**src/rtl/sevenseg_pkg.sv**
```systemverilog
// ============================================================================
// Module : sevenseg_pkg
// Brief  : Shared constants, types and helpers for the seven-segment scanner.
//          Segment patterns are active-low, ordered {g,f,e,d,c,b,a}.
// Rev    : 1.0  initial release
// ============================================================================
`default_nettype none

package sevenseg_pkg;

  // All segments dark (active-low)
  localparam logic [6:0] SEG_BLANK = 7'h7F;

  // Hex nibble to segment pattern; element [n] is the pattern for digit n
  localparam logic [15:0][6:0] HEX_SEG = {
    7'h0E, 7'h06, 7'h21, 7'h46,   // F E d C
    7'h03, 7'h08, 7'h10, 7'h00,   // b A 9 8
    7'h78, 7'h02, 7'h12, 7'h19,   // 7 6 5 4
    7'h30, 7'h24, 7'h79, 7'h40    // 3 2 1 0
  };

  // Scan slot phase: anode lit, or dead time between digits
  typedef enum logic [0:0] {
    SHOW  = 1'b0,
    BLANK = 1'b1
  } state_t;

  // Bits needed to index n items; never narrower than one bit
  function automatic int idx_width(input int n);
    return (n <= 1) ? 1 : $clog2(n);
  endfunction

endpackage

`default_nettype wire

```
**src/rtl/sevenseg_hex_dec.sv**
```systemverilog
// ============================================================================
// Module : sevenseg_hex_dec
// Brief  : Combinational hex nibble to active-low seven-segment decoder.
// Rev    : 1.0  initial release
// ============================================================================
`default_nettype none

module sevenseg_hex_dec (
  input  logic [3:0] nib,
  output logic [6:0] seg
);
  import sevenseg_pkg::*;

  // Straight table lookup
  assign seg = HEX_SEG[nib];

endmodule

`default_nettype wire

```
**src/rtl/sevenseg_scan.sv**
```systemverilog
// ============================================================================
// Module : sevenseg_scan
// Brief  : Time-multiplexed NUM_DIGITS hex display driver with dead-time
//          blanking between digits, optional leading-zero suppression and
//          registered active-low segment outputs.
// Config : define SEVSEG_BLINK_EN to add per-digit blinking (blink_mask port,
//          BLINK_FRAMES parameter).
// Rev    : 1.0  initial release
// ============================================================================
`default_nettype none

module sevenseg_scan #(
  parameter int NUM_DIGITS     = 4,
  parameter int CLK_DIV        = 50000,
  parameter int DEAD_CYCLES    = 500,
  parameter int DIG_ACTIVE_LOW = 1
`ifdef SEVSEG_BLINK_EN
  ,
  parameter int BLINK_FRAMES   = 64
`endif
) (
  input  logic                    clk,
  input  logic                    rst,
  input  logic                    load,
  input  logic [4*NUM_DIGITS-1:0] din,
  input  logic [NUM_DIGITS-1:0]   dp_in,
  input  logic                    blank_lz,
  output logic [6:0]              seg,
  output logic                    dp,
  output logic [NUM_DIGITS-1:0]   an
`ifdef SEVSEG_BLINK_EN
  ,
  input  logic [NUM_DIGITS-1:0]   blink_mask
`endif
);
  import sevenseg_pkg::*;

  localparam int IW = idx_width(NUM_DIGITS);
  localparam int CW = idx_width(CLK_DIV);

  localparam logic [CW-1:0] C_CNT_LAST = CW'(CLK_DIV - 1);
  // Last SHOW count of a slot; the following count starts the dead time
  localparam logic [CW-1:0] C_CNT_DEAD = CW'(CLK_DIV - DEAD_CYCLES - 1);
  localparam logic [IW-1:0] C_IDX_LAST = IW'(NUM_DIGITS - 1);
  localparam logic [NUM_DIGITS-1:0] C_AN_OFF =
    (DIG_ACTIVE_LOW != 0) ? {NUM_DIGITS{1'b1}} : {NUM_DIGITS{1'b0}};

  // Captured display contents
  logic [4*NUM_DIGITS-1:0] r_value;
  logic [NUM_DIGITS-1:0]   r_dpm;
  logic                    r_blz;

  // Scan timing
  logic [CW-1:0] r_cnt;
  logic [IW-1:0] r_idx;
  state_t        r_state;
  state_t        w_state_nxt;
  logic          w_wrap;

  // Per-digit selection results
  logic [NUM_DIGITS-1:0] w_lz;
  logic [NUM_DIGITS-1:0] w_onehot;
  logic [3:0]            w_nib;
  logic                  w_dp_sel;
  logic                  w_lz_sel;
  logic [6:0]            w_dec_seg;

  // Next values of the registered outputs
  logic [6:0]            w_seg_nxt;
  logic                  w_dp_nxt;
  logic [NUM_DIGITS-1:0] w_an_nxt;

  assign w_wrap = (r_cnt == C_CNT_LAST);

  // Capture display contents on load; scan timing is left undisturbed
  always_ff @(posedge clk or posedge rst) begin
    if (rst) begin
      r_value <= '0;
      r_dpm   <= '0;
      r_blz   <= 1'b0;
    end else if (load) begin
      r_value <= din;
      r_dpm   <= dp_in;
      r_blz   <= blank_lz;
    end
  end

  // Slot divider and digit index; index steps only at slot wrap
  always_ff @(posedge clk or posedge rst) begin
    if (rst) begin
      r_cnt <= '0;
      r_idx <= '0;
    end else if (w_wrap) begin
      r_cnt <= '0;
      r_idx <= (r_idx == C_IDX_LAST) ? '0 : r_idx + IW'(1);
    end else begin
      r_cnt <= r_cnt + CW'(1);
    end
  end

  // Leading-zero run: digit i (i>0) is blanked when nibbles i..top are all zero
  assign w_lz[0] = 1'b0;
  for (genvar gi = 1; gi < NUM_DIGITS; gi++) begin : g_lz
    if (gi == NUM_DIGITS - 1) begin : g_top
      assign w_lz[gi] = (r_value[4*gi +: 4] == 4'h0);
    end else begin : g_mid
      assign w_lz[gi] = (r_value[4*gi +: 4] == 4'h0) & w_lz[gi+1];
    end
  end

  // Select nibble, decimal point and blanking flag of the current digit
  always_comb begin
    w_nib    = 4'h0;
    w_dp_sel = 1'b0;
    w_lz_sel = 1'b0;
    w_onehot = '0;
    for (int i = 0; i < NUM_DIGITS; i++) begin
      if (r_idx == IW'(i)) begin
        w_nib       = r_value[4*i +: 4];
        w_dp_sel    = r_dpm[i];
        w_lz_sel    = w_lz[i];
        w_onehot[i] = 1'b1;
      end
    end
  end

  sevenseg_hex_dec u_dec (
    .nib (w_nib),
    .seg (w_dec_seg)
  );

`ifdef SEVSEG_BLINK_EN
  localparam int FW = idx_width(BLINK_FRAMES);
  localparam logic [FW-1:0] C_FRAME_LAST = FW'(BLINK_FRAMES - 1);

  logic [NUM_DIGITS-1:0] r_blink_mask;
  logic [FW-1:0]         r_frame;
  logic                  r_phase;
  logic                  w_blink_sel;

  // Blink mask follows the same load strobe as the display value
  always_ff @(posedge clk or posedge rst) begin
    if (rst) begin
      r_blink_mask <= '0;
    end else if (load) begin
      r_blink_mask <= blink_mask;
    end
  end

  // Count full scan frames and flip the blink phase every BLINK_FRAMES
  always_ff @(posedge clk or posedge rst) begin
    if (rst) begin
      r_frame <= '0;
      r_phase <= 1'b0;
    end else if (w_wrap && (r_idx == C_IDX_LAST)) begin
      if (r_frame == C_FRAME_LAST) begin
        r_frame <= '0;
        r_phase <= ~r_phase;
      end else begin
        r_frame <= r_frame + FW'(1);
      end
    end
  end

  assign w_blink_sel = |(r_blink_mask & w_onehot);
`endif

  // Slot state register
  always_ff @(posedge clk or posedge rst) begin
    if (rst) begin
      r_state <= SHOW;
    end else begin
      r_state <= w_state_nxt;
    end
  end

  // Next state and next output values; dead time forces everything dark
  always_comb begin
    w_state_nxt = r_state;
    w_seg_nxt   = SEG_BLANK;
    w_dp_nxt    = 1'b1;
    w_an_nxt    = C_AN_OFF;

    // Wrap is tested first so DEAD_CYCLES=0 never enters BLANK
    if (w_wrap) begin
      w_state_nxt = SHOW;
    end else if (r_cnt == C_CNT_DEAD) begin
      w_state_nxt = BLANK;
    end

    if (r_state == SHOW) begin
      w_an_nxt  = (DIG_ACTIVE_LOW != 0) ? ~w_onehot : w_onehot;
      w_seg_nxt = (r_blz && w_lz_sel) ? SEG_BLANK : w_dec_seg;
      w_dp_nxt  = ~w_dp_sel;
`ifdef SEVSEG_BLINK_EN
      if (r_phase && w_blink_sel) begin
        w_seg_nxt = SEG_BLANK;
        w_dp_nxt  = 1'b1;
      end
`endif
    end
  end

  // Registered pin drivers
  always_ff @(posedge clk or posedge rst) begin
    if (rst) begin
      seg <= SEG_BLANK;
      dp  <= 1'b1;
      an  <= C_AN_OFF;
    end else begin
      seg <= w_seg_nxt;
      dp  <= w_dp_nxt;
      an  <= w_an_nxt;
    end
  end

endmodule

`default_nettype wire
```
**config.mk**
```make
export PLATFORM = ihp-sg13g2
export DESIGN_NAME = sevenseg_scan
export DESIGN_NICKNAME = d
export VERILOG_FILES = /design/src/rtl/sevenseg_pkg.sv /design/src/rtl/sevenseg_hex_dec.sv /design/src/rtl/sevenseg_scan.sv
export SDC_FILE = /design/constraint.sdc
export NUM_CORES = 1
export LEC_CHECK = 0
export ABC_AREA = 1
export BUFFER_PORTS_ARGS = -buffer_cell sg13g2_buf_2
export CORE_AREA = 20 20 106 152
export DETAILED_ROUTE_END_ITERATION = 6
export DIE_AREA = 0 0 126 172
export PLACE_DENSITY = 0.64
export SLEW_MARGIN = 25
export SYNTH_ARGS = -nofsm -noshare
export SYNTH_HDL_FRONTEND = slang
export SYNTH_SLANG_ARGS = --single-unit
```
**constraint.sdc**
```tcl
create_clock -name clk -period 2.6 [get_ports clk]
set_clock_uncertainty 0.1 [all_clocks]
set_input_delay 0.52 -clock clk [delete_from_list [all_inputs] [get_ports clk]]
set_output_delay 0.52 -clock clk [all_outputs]
set_load 0.02 [all_outputs]
```
# --- Word-level counts from Yosys, hierarchy flattened ---
# Memory sizes are Yosys's and may differ from the RTL's.
# Index checks and enable logic that the tools add are counted.
word_totals:
  register_bits: 52
  out_inout_bits: 12
  rom_bits: 112
  word_cells: 52
  mem_count: 1
  in_bits: 24
classes:
  order_cmp: 1
  n_addsub: 2
  bitwise_logic: 4
  n_eq_ne: 5
  n_mux: 24
  n_reduce_logical: 6
memory_table:
  columns: ["name", "words", "width", "read_ports", "rd_clocked_by_memory_dff", "write_ports", "line_no", "rtl"]
  rows:
  - ["(name not given)", 16, 7, 1, 0, 0, "sevenseg_hex_dec.sv:15", "assign seg = HEX_SEG[nib];"]
op_table:
  columns: ["op", "n"]
  rows:
  - ["== test 16 bit (second input constant)", 2]
  - ["2-to-1 mux 7 bit", 3]
  - ["2-to-1 mux 4 bit", 5]
  - ["adder 16 x 1 -> 16 bit (second input constant)", 1]
  - ["2-to-1 mux 16 bit", 1]
  - ["2-to-1 mux 1 bit", 14]
  - ["logical NOT 4 bit", 3]
  - ["less-than comparator 4 x 5 -> 1 bit (second input constant)", 1]
  - ["== test 2 bit (second input constant)", 2]
  - ["inverter 4 bit", 1]
  - ["adder 2 x 1 -> 2 bit (second input constant)", 1]
  - ["AND 1 bit", 2]
  - ["== test 2 x 1 -> 1 bit (second input constant)", 1]
  - ["logical NOT 2 bit", 1]
  - ["2-to-1 mux 2 bit", 1]
  - ["nonzero test 2 bit", 1]
  - ["logical AND 1 bit", 1]
  - ["inverter 1 bit", 1]

# --- Longest topological paths before layout ---
# Gate-level depths: netlist of the first run.
logic_depth:
  word_depth: 9
  ltp_mapped: 12
  mapped_depth_nobuf: 11

# --- By module ---
# A second synthesis of the first run with hierarchy kept.
unflattened:
  cells_unflattened: 249
  hier_area_um2: 4321.6
modules_own_cells:
  columns: ["module", "cells_per_inst", "seq_area_each_um2", "area_per_inst_um2", "n_inst"]
  rows:
  - ["sevenseg_scan", 211, 2547.4, 4000.5, 1]
  - ["sevenseg_hex_dec", 38, 0.0, 321.1, 1]

# --- Least setup slack after synthesis of the first run ---
# OpenSTA, ideal clock, no wires.
synth_path:
  path_type: "input-to-reg"
  start: "input port load"
  end: "register r_value[12]"
  arrival_time_ns: 1.084
  slack_ns: 1.294
  setup_ns: 0.122
  t_required_ns: 2.378
  n_path_buf: 2
  cell_stages: 3
  cell_sequence: "buf_1 buf_1 mux2_1"
synth_lines:
  columns: ["item", "line_no", "rtl"]
  rows:
  - ["from (decl)", "sevenseg_scan.sv:24", "input logic load,"]
  - ["to (signal assigned)", "sevenseg_scan.sv:82", "r_value <= din;"]
  - ["to (decl)", "sevenseg_scan.sv:49", "logic [4*NUM_DIGITS-1:0] r_value;"]
# No word-level cell between the ends.

# --- Final worst setup path of the first run ---
layout_path:
  start: "register r_idx[1]"
  end: "register seg[0]"
layout_via:
  elab_chain_cells: 9
  word_cells_on_any_way: 16
  cone_classes: "eq/ne (3); mux (10); reduce/logical (2); memory (1)"
layout_lines:
  columns: ["item", "line_no", "rtl"]
  rows:
  - ["from (decl)", "sevenseg_scan.sv:55", "logic [IW-1:0] r_idx;"]
  - ["from (signal assigned)", "sevenseg_scan.sv:95", "r_idx <= (r_idx == C_IDX_LAST) ? '0 : r_idx + IW'(1);"]
  - ["logical NOT 2 bit", "sevenseg_scan.sv:118", "if (r_idx == IW'(i)) begin"]
  - ["2-to-1 mux 4 bit (4 in series)", "sevenseg_scan.sv:118", null]
  - ["memory read (16 x 7 bit)", null, null]
  - ["2-to-1 mux 7 bit (not written as such)", "sevenseg_hex_dec.sv:15", null]
  - ["2-to-1 mux 7 bit (*)", "sevenseg_scan.sv:193", "w_seg_nxt = (r_blz && w_lz_sel) ? SEG_BLANK : w_dec_seg;"]
  - ["2-to-1 mux 7 bit (*)", "sevenseg_scan.sv:191", "if (r_state == SHOW) begin"]
  - ["to (signal assigned)", "sevenseg_scan.sv:211", "seg <= w_seg_nxt;"]
  - ["to (decl)", "sevenseg_scan.sv:28", "output logic [6:0] seg,"]
# Every way passes the cells marked *; elsewhere a longest branch is shown, timed or not. The select of a mux whose other input is x is not followed.
# A chain may end at the register's enable or synchronous reset.

==> results by group, run 1 <==
Logic synthesis
  – Syn. warnings: 1
  – Yosys reg bits: 52
  – Post-Syn Nets: 270
  – Syn Area/Cell: 17.6 sq um
  – Sequential area share after synthesis: a little under 60%
  – Synth area leader: dfrbpq_1
  – Distinct cells, synth: 26
  – Post-Synthesis Cells: around 250
  – Share of the synthesized area in the top cell type: 58.9%
  – Synth top area cells: dfrbpq_1 59%, mux2_1 7.1%, inv_1 5.5%
  – Mapped Area: between 4000 and 5000 sq um

GRT
  – Initial antenna violation count: 0
  – Remaining Overflow, GRT: 0
  – First-pass GRT wire length: about 11000 um
  – Maximum number of pins on one net before global-route repair: 9
  – Vias in the first global route: about 1800
  – GRT Util Overall: between 4 and 5%

CTS
  – Reg clk slew, reported paths: around 0.050 ns
  – Clk buf depth: 2
  – Clock sink count: 52
  – CTS resizes: 0
  – Hold buffers post-CTS: 0
  – H-tree Lvls: 3
  – CTS root buffer: buf_4
  – CTS tree: done
  – Post-CTS setup buffers: 0
  – CTS buffer count: 9
  – Later-pin clock latency in the skew report: roughly 0.23 ns

Floorplanning
  – Cell Rows: 34
  – Die height: 172 um
  – Initial Util: approximately two fifths
  – Die X-Extent: 126 um
  – Core Area: between 10000 and 15000 sq um
  – Top-Level Pins: 36
  – Tap cells: 0
  – Die area: about 22000 sq um

Power and ir drop
  – Combinational power share: between 7 and 8%
  – Power Dens Cells: between 300 and 400 nW/um^2
  – Maximum VDD drop: between 0.002 and 0.0025 V
  – LEAKAGE: between 300 and 400 nW
  – Switching Share: ~16%
  – Sequential share of power: ~73%
  – Int Pwr: about 1.3 mW
  – Total power: ~1.5 mW
  – Clock network fraction of design power: 19.1%
  – P_sw: 239 uW

Min path
  – Hold Path Class: flop to flop
  – Hold Path Stages: 1
  – Hold EP: an[0]
  – Min-delay src: r_idx[1]

Routing
  – Final ANT Viol Nets: 0
  – Drc violations: 0
  – Post-DR vias/cell: ~5.7
  – WL per Instance: around 22 um
  – DRT Pass-1 Iters: 4
  – Initial drt markers: 91
  – Vias: about 1700
  – WL final: roughly 6500 um

Worst setup path
  – Crit-path leading delay family: simple AND/OR/NAND/NOR gates
  – Crit path capture type: flop
  – Max stage delay cell, worst path: nor2_1
  – Critical path class: flop to flop
  – CP max stage delay: between 0.2 and 0.25 ns
  – CP required: between 2 and 3 ns
  – Crit path DAT: ~1.5 ns
  – Reg2reg setup slack: approximately 1.1 ns
  – R2R Path End: seg[0]
  – CP dominant cell by count: nor2_1
  – Worst Path Max Fanout: 7
  – Cell count of the worst reg-to-reg path: 11
  – Worst Setup Start Kind: flop
  – Worst path cell trace: buf_1, nor2_1, nand2_1, o21ai_1, nor2b_1, o21ai_1, inv_1, nor2_1, a21o_1, nand2b_1, nor2_1
  – Crit path buf inv count: 2
  – Reg-to-Reg Start: r_idx[1]

Final layout
  – Fin nets: around 320
  – Layout overhead on the synthesized area: 12.0%
  – Core Util, Final: between 40% and 50%
  – Proportion of layout cells with a drive suffix above 1: between 15 and 20%
  – Diode count: 0

Timing
  – Max Clock Freq: 0.660 GHz
  – # setup viols final: 0
  – Setup tns final: 0 ns
  – Tcrit/Tclk final: between 50% and 60%
  – Worst-Margin Slew: 0.237 ns
  – Tmin final: ~1.5 ns
  – Slew HR: around nine tenths
  – Unrepaired setup endpoints after global routing: false
  – Hold Slack: ~0.17 ns
  – Fin. max-slew vios: 0
  – Final hold violations: 0
  – Max-fanout violation count: 0

Place
  – Gp weighted congestion: 0.512
  – HPWL Detailed: approximately 5200 um
  – Port Buffer Count: 35

Flow run
  – Max-cap violations: 0

Status
  – Status: complete, no violations
metal layers:
metal   vias to the layer above  routed length, um  global-route usage [%]
Metal1                      953                  -                       -
Metal2                      746               3780                    12.2
Metal3                       10               2680                    6.62
Metal4                        0                 92                       0
Metal5                        -                  0                       0
state kept, by name, summed over array words and instances (netlist names):
| signal | cells |
|---|---|
| r_blz | 1 |
| r_cnt | 16 |
| dp | 1 |
| r_state | 1 |
| r_dpm | 4 |
| r_idx | 2 |
| r_value | 16 |
| seg | 7 |
| an | 4 |
Yosys cell counts, drive strengths merged:
master / instances
or2: 1
xor2: 1
and3: 2
nor3: 19
buf: 4
nor4: 1
nand2b: 1
a22oi: 7
a21oi: 11
dfrbpq: 52
nand4: 4
o21ai: 10
mux2: 17
nor2b: 4
a21o: 2
xnor2: 6
inv: 44
nand2: 24
nand3: 5
and2: 2
nor2: 28
a221oi: 1
final cells by class:
| cell class | count | area [sq um] |
|---|---|---|
| Timing Repair Buffer | 47 | 405 |
| Clock buffer | 9 | 131 |
| Inverter | 44 | 240 |
| Fill cell | 688 | 6140 |
| Clock inverter | 4 | 21.8 |
| Sequential cell | 52 | 2550 |
| Multi-Input combinational cell | 146 | 1500 |
layout by cell type, fill, tap and decap left out, drive strengths merged:
| cell | n |
|---|---|
| buf | 56 |
| dfrbpq | 52 |
| inv | 48 |
| nor2 | 28 |
| nand2 | 24 |
| nor3 | 19 |
| mux2 | 17 |
| a21oi | 11 |
| o21ai | 10 |
| a22oi | 7 |
| xnor2 | 6 |
| nand3 | 5 |
| nand4 | 4 |
| nor2b | 4 |
| and3 | 2 |
| a21o | 2 |
| and2 | 2 |
| nor4 | 1 |
| or2 | 1 |
| xor2 | 1 |
| nand2b | 1 |
| a221oi | 1 |
how the worst max path moves through the flow:
stage | from | endpoint | depth (start not counted)
floorplan | rst | an[0] | 1
global placement | r_cnt[2] | r_cnt[15] | 8
detailed placement | r_idx[0] | seg[0] | 10
CTS | r_idx[0] | seg[0] | 10
global route | r_idx[1] | seg[3] | 11
finish | r_idx[1] | seg[0] | 11
per-stage QoR:
stage | setup slack (ns) | area [sq um] | std cells
after global placement | 1.14 | 4690 | 289
after CTS | 1.10 | 4840 | 302
after global routing | 0.932 | 4840 | 302
final | 1.08 | 4840 | 302
after floorplan | 0.862 | 4320 | 246
after detailed placement | 1.11 | 4690 | 289
power by group through the flow:
stage	clock [mW]	sequential [mW]	combinational [mW]
floorplan	0	1.14	0.0765
global placement	0	1.14	0.116
detailed placement	0	1.14	0.118
CTS	0.302	1.13	0.118
global route	0.332	1.13	0.130
finish	0.294	1.13	0.116
cell families (layout without fill, tap and decap cells):
group	after synthesis	in the layout	share of synthesized area (%)
and+or+nand+nor	91	91	18.1
AOI/OAI and AO/OA	31	31	7.09
xor gates and xnor gates	7	7	2.35
buffers and inverters	48	104	6.38
muxes	17	17	7.13
DFF	52	52	58.9
Power figures use the tool's default switching activity.
==> run 2, diff against run 1 <==
Clock period 2.6 ns to 1.47 ns, I/O delays scaled along.
==> run 2 against run 1 <==
Effect of this change:
- fmax is 11% higher
- highest routed layer unchanged
- wire length is 0.66% lower
- global-route usage is 0.10 points lower
- cell count is 4.3% higher
- critical path depth is 2 lower
==> results by group, run 2 (same netlist as run 1, synthesis figures left out) <==
Routing
  – DRT Pass-1 Iters: 4
  – WL per Instance: slightly above 20 um
  – WL final: between 6000 and 7000 um
  – Metal3 wire len: ~2700 um
  – Metal4 wire len: between 100 and 150 um
  – Initial drt markers: 67
  – Metal2 WL: about 3600 um
  – Drc violations: 0
  – Post-DR vias/cell: 5.52
  – Vias: between 1500 and 2000
  – Final ANT Viol Nets: 0

GRT
  – GRT Util Overall: under 10%
  – Remaining Overflow, GRT: 0
  – Maximum number of pins on one net before global-route repair: 9
  – Vias in the first global route: 1724
  – Initial antenna violation count: 0
  – First-pass GRT wire length: between 10000 and 15000 um

Floorplanning
  – Cell Rows: 34
  – Core Area: between 10000 and 15000 sq um
  – Die area: ~22000 sq um
  – Die height: 172 um
  – Top-Level Pins: 36
  – Tap cells: 0
  – Die X-Extent: 126 um
  – Initial Util: between 30% and 40%

Power and ir drop
  – Maximum VDD drop: between 0.004 and 0.005 V
  – LEAKAGE: around 400 nW
  – Power Dens Cells: between 500 and 600 nW/um^2

Worst setup path
  – Crit path capture type: flop
  – Worst Path Max Fanout: 4
  – Reg2reg setup slack: roughly 0.11 ns
  – R2R Path End: r_cnt[15]
  – Cell count of the worst reg-to-reg path: 9
  – Crit. Startpoint: r_cnt[0]
  – Crit path DAT: around 1.4 ns
  – Reg-to-Reg Start: r_cnt[0]
  – Critical path class: flop to flop
  – Worst Setup Start Kind: flop
  – Crit path to: r_cnt[15]
  – CP required: ~1.5 ns

Final layout
  – Commonest cells after routing, fill and taps aside: 51 x dfrbpq_1, 44 x inv_1, 39 x buf_2
  – Fin nets: between 300 and 400
  – Largest regs: r_cnt (16), r_value (16), seg (7)
  – Diode count: 0
  – Most common cell after layout, fill and taps aside: dfrbpq_1
  – Proportion of layout cells with a drive suffix above 1: slightly above 20%
  – Finished layout cell area: 4980 sq um
  – Layout overhead on the synthesized area: 15.1%

CTS
  – H-tree Lvls: 3
  – Hold buffers post-CTS: 0
  – CTS root buffer: buf_4
  – Clk buf depth: 2
  – Clock sink count: 52
  – Later-pin clock latency in the skew report: 0.24 ns
  – Reg clk slew, reported paths: ~0.050 ns
  – CTS tree: done
  – CTS buffer count: 9

Timing
  – Setup tns final: 0 ns
  – Max Clock Freq: between 0.7 and 0.8 GHz
  – Hold Slack: 0.113 ns
  – Fin. max-slew vios: 0
  – Max-fanout violation count: 0
  – Worst-Margin Slew: ~0.21 ns
  – Final hold violations: 0
  – # setup viols final: 0
  – Tmin final: approximately 1.4 ns
  – Slew HR: between 90% and 100%
  – Tcrit/Tclk final: ~93%

Place
  – Placed Instance Area: 4740 sq um
  – HPWL Detailed: slightly above 5000 um
  – Port Buffer Count: 35
  – Gp weighted congestion: a little over 0.5

Flow run
  – Max-cap violations: 0

Status
  – Status: complete, no violations

Min path
  – Hold Path Class: input port to flop
==> run 2: cell types whose count changed in the layout (fill, tap and decap cells not counted), sizes merged <==
| cell | before | now |
|---|---|---|
| buf | 56 | 69 |
==> run 2: power by group <==
part	internal [mW]	switching [mW]
Clock	0.233	0.284
Combinational	0.0988	0.111
Sequential	1.97	0.0252
==> run 2: how the worst min path moves through the flow <==
stage | slack [ns] | to | cells past startpoint | startpoint
global route | 0.09 | r_value[14] | 3 | din[14]
floorplan | 0.17 | r_cnt[1] | 1 | r_cnt[1]
global placement | 0.18 | r_cnt[0] | 1 | r_cnt[0]
detailed placement | 0.19 | r_cnt[1] | 1 | r_cnt[1]
finish | 0.11 | r_value[14] | 3 | din[14]
CTS | 0.11 | r_value[14] | 3 | din[14]
==> run 2: what timing repair did <==
action	CTS	global route
setup buffers	0	8
setup endpoints to repair	1	8
endpoints found under the hold margin	0	0
pin swaps	0	4
resized for setup	1	8
==> run 2: cell type report <==
cell class	instances	area [sq um]
fill	669	6000
sequential	52	2550
multi-input combinational	146	1520
timing repair buffer	60	506
inverter	44	247
clock buffer	9	131
clock inverter	4	21.8
==> run 2: through the flow <==
step / utilization, % / instances / setup WS (ns) / power [mW]
after floorplan: - / 246 / 0.190 / 2.15
after detailed placement: 43.1 / 294 / 0.0484 / 2.23
final: 45.3 / 315 / 0.107 / 2.73
after global routing: 45.3 / 315 / -0.0253 / 2.83
after global placement: 43.1 / 294 / 0.0729 / 2.23
after CTS: 44.6 / 307 / 0.0202 / 2.74
==> run 2: critical path, cell delays in order, from the launching register on <==
cell	delay, ns
dfrbpq_1	0.23
nand2_2	0.09
nor2b_2	0.08
nand4_1	0.15
nor3_2	0.13
nand3_1	0.14
nor3_2	0.15
nand3_1	0.10
nand2_1	0.05
nor2_1	0.04
==> run 2: routing by layer <==
layer	vias up	global-route usage (%)	share of wire (%)
Metal5	-	0	0
Metal1	986	-	-
Metal4	0	0	1.9
Metal2	728	11.9	56
Metal3	25	6.48	42
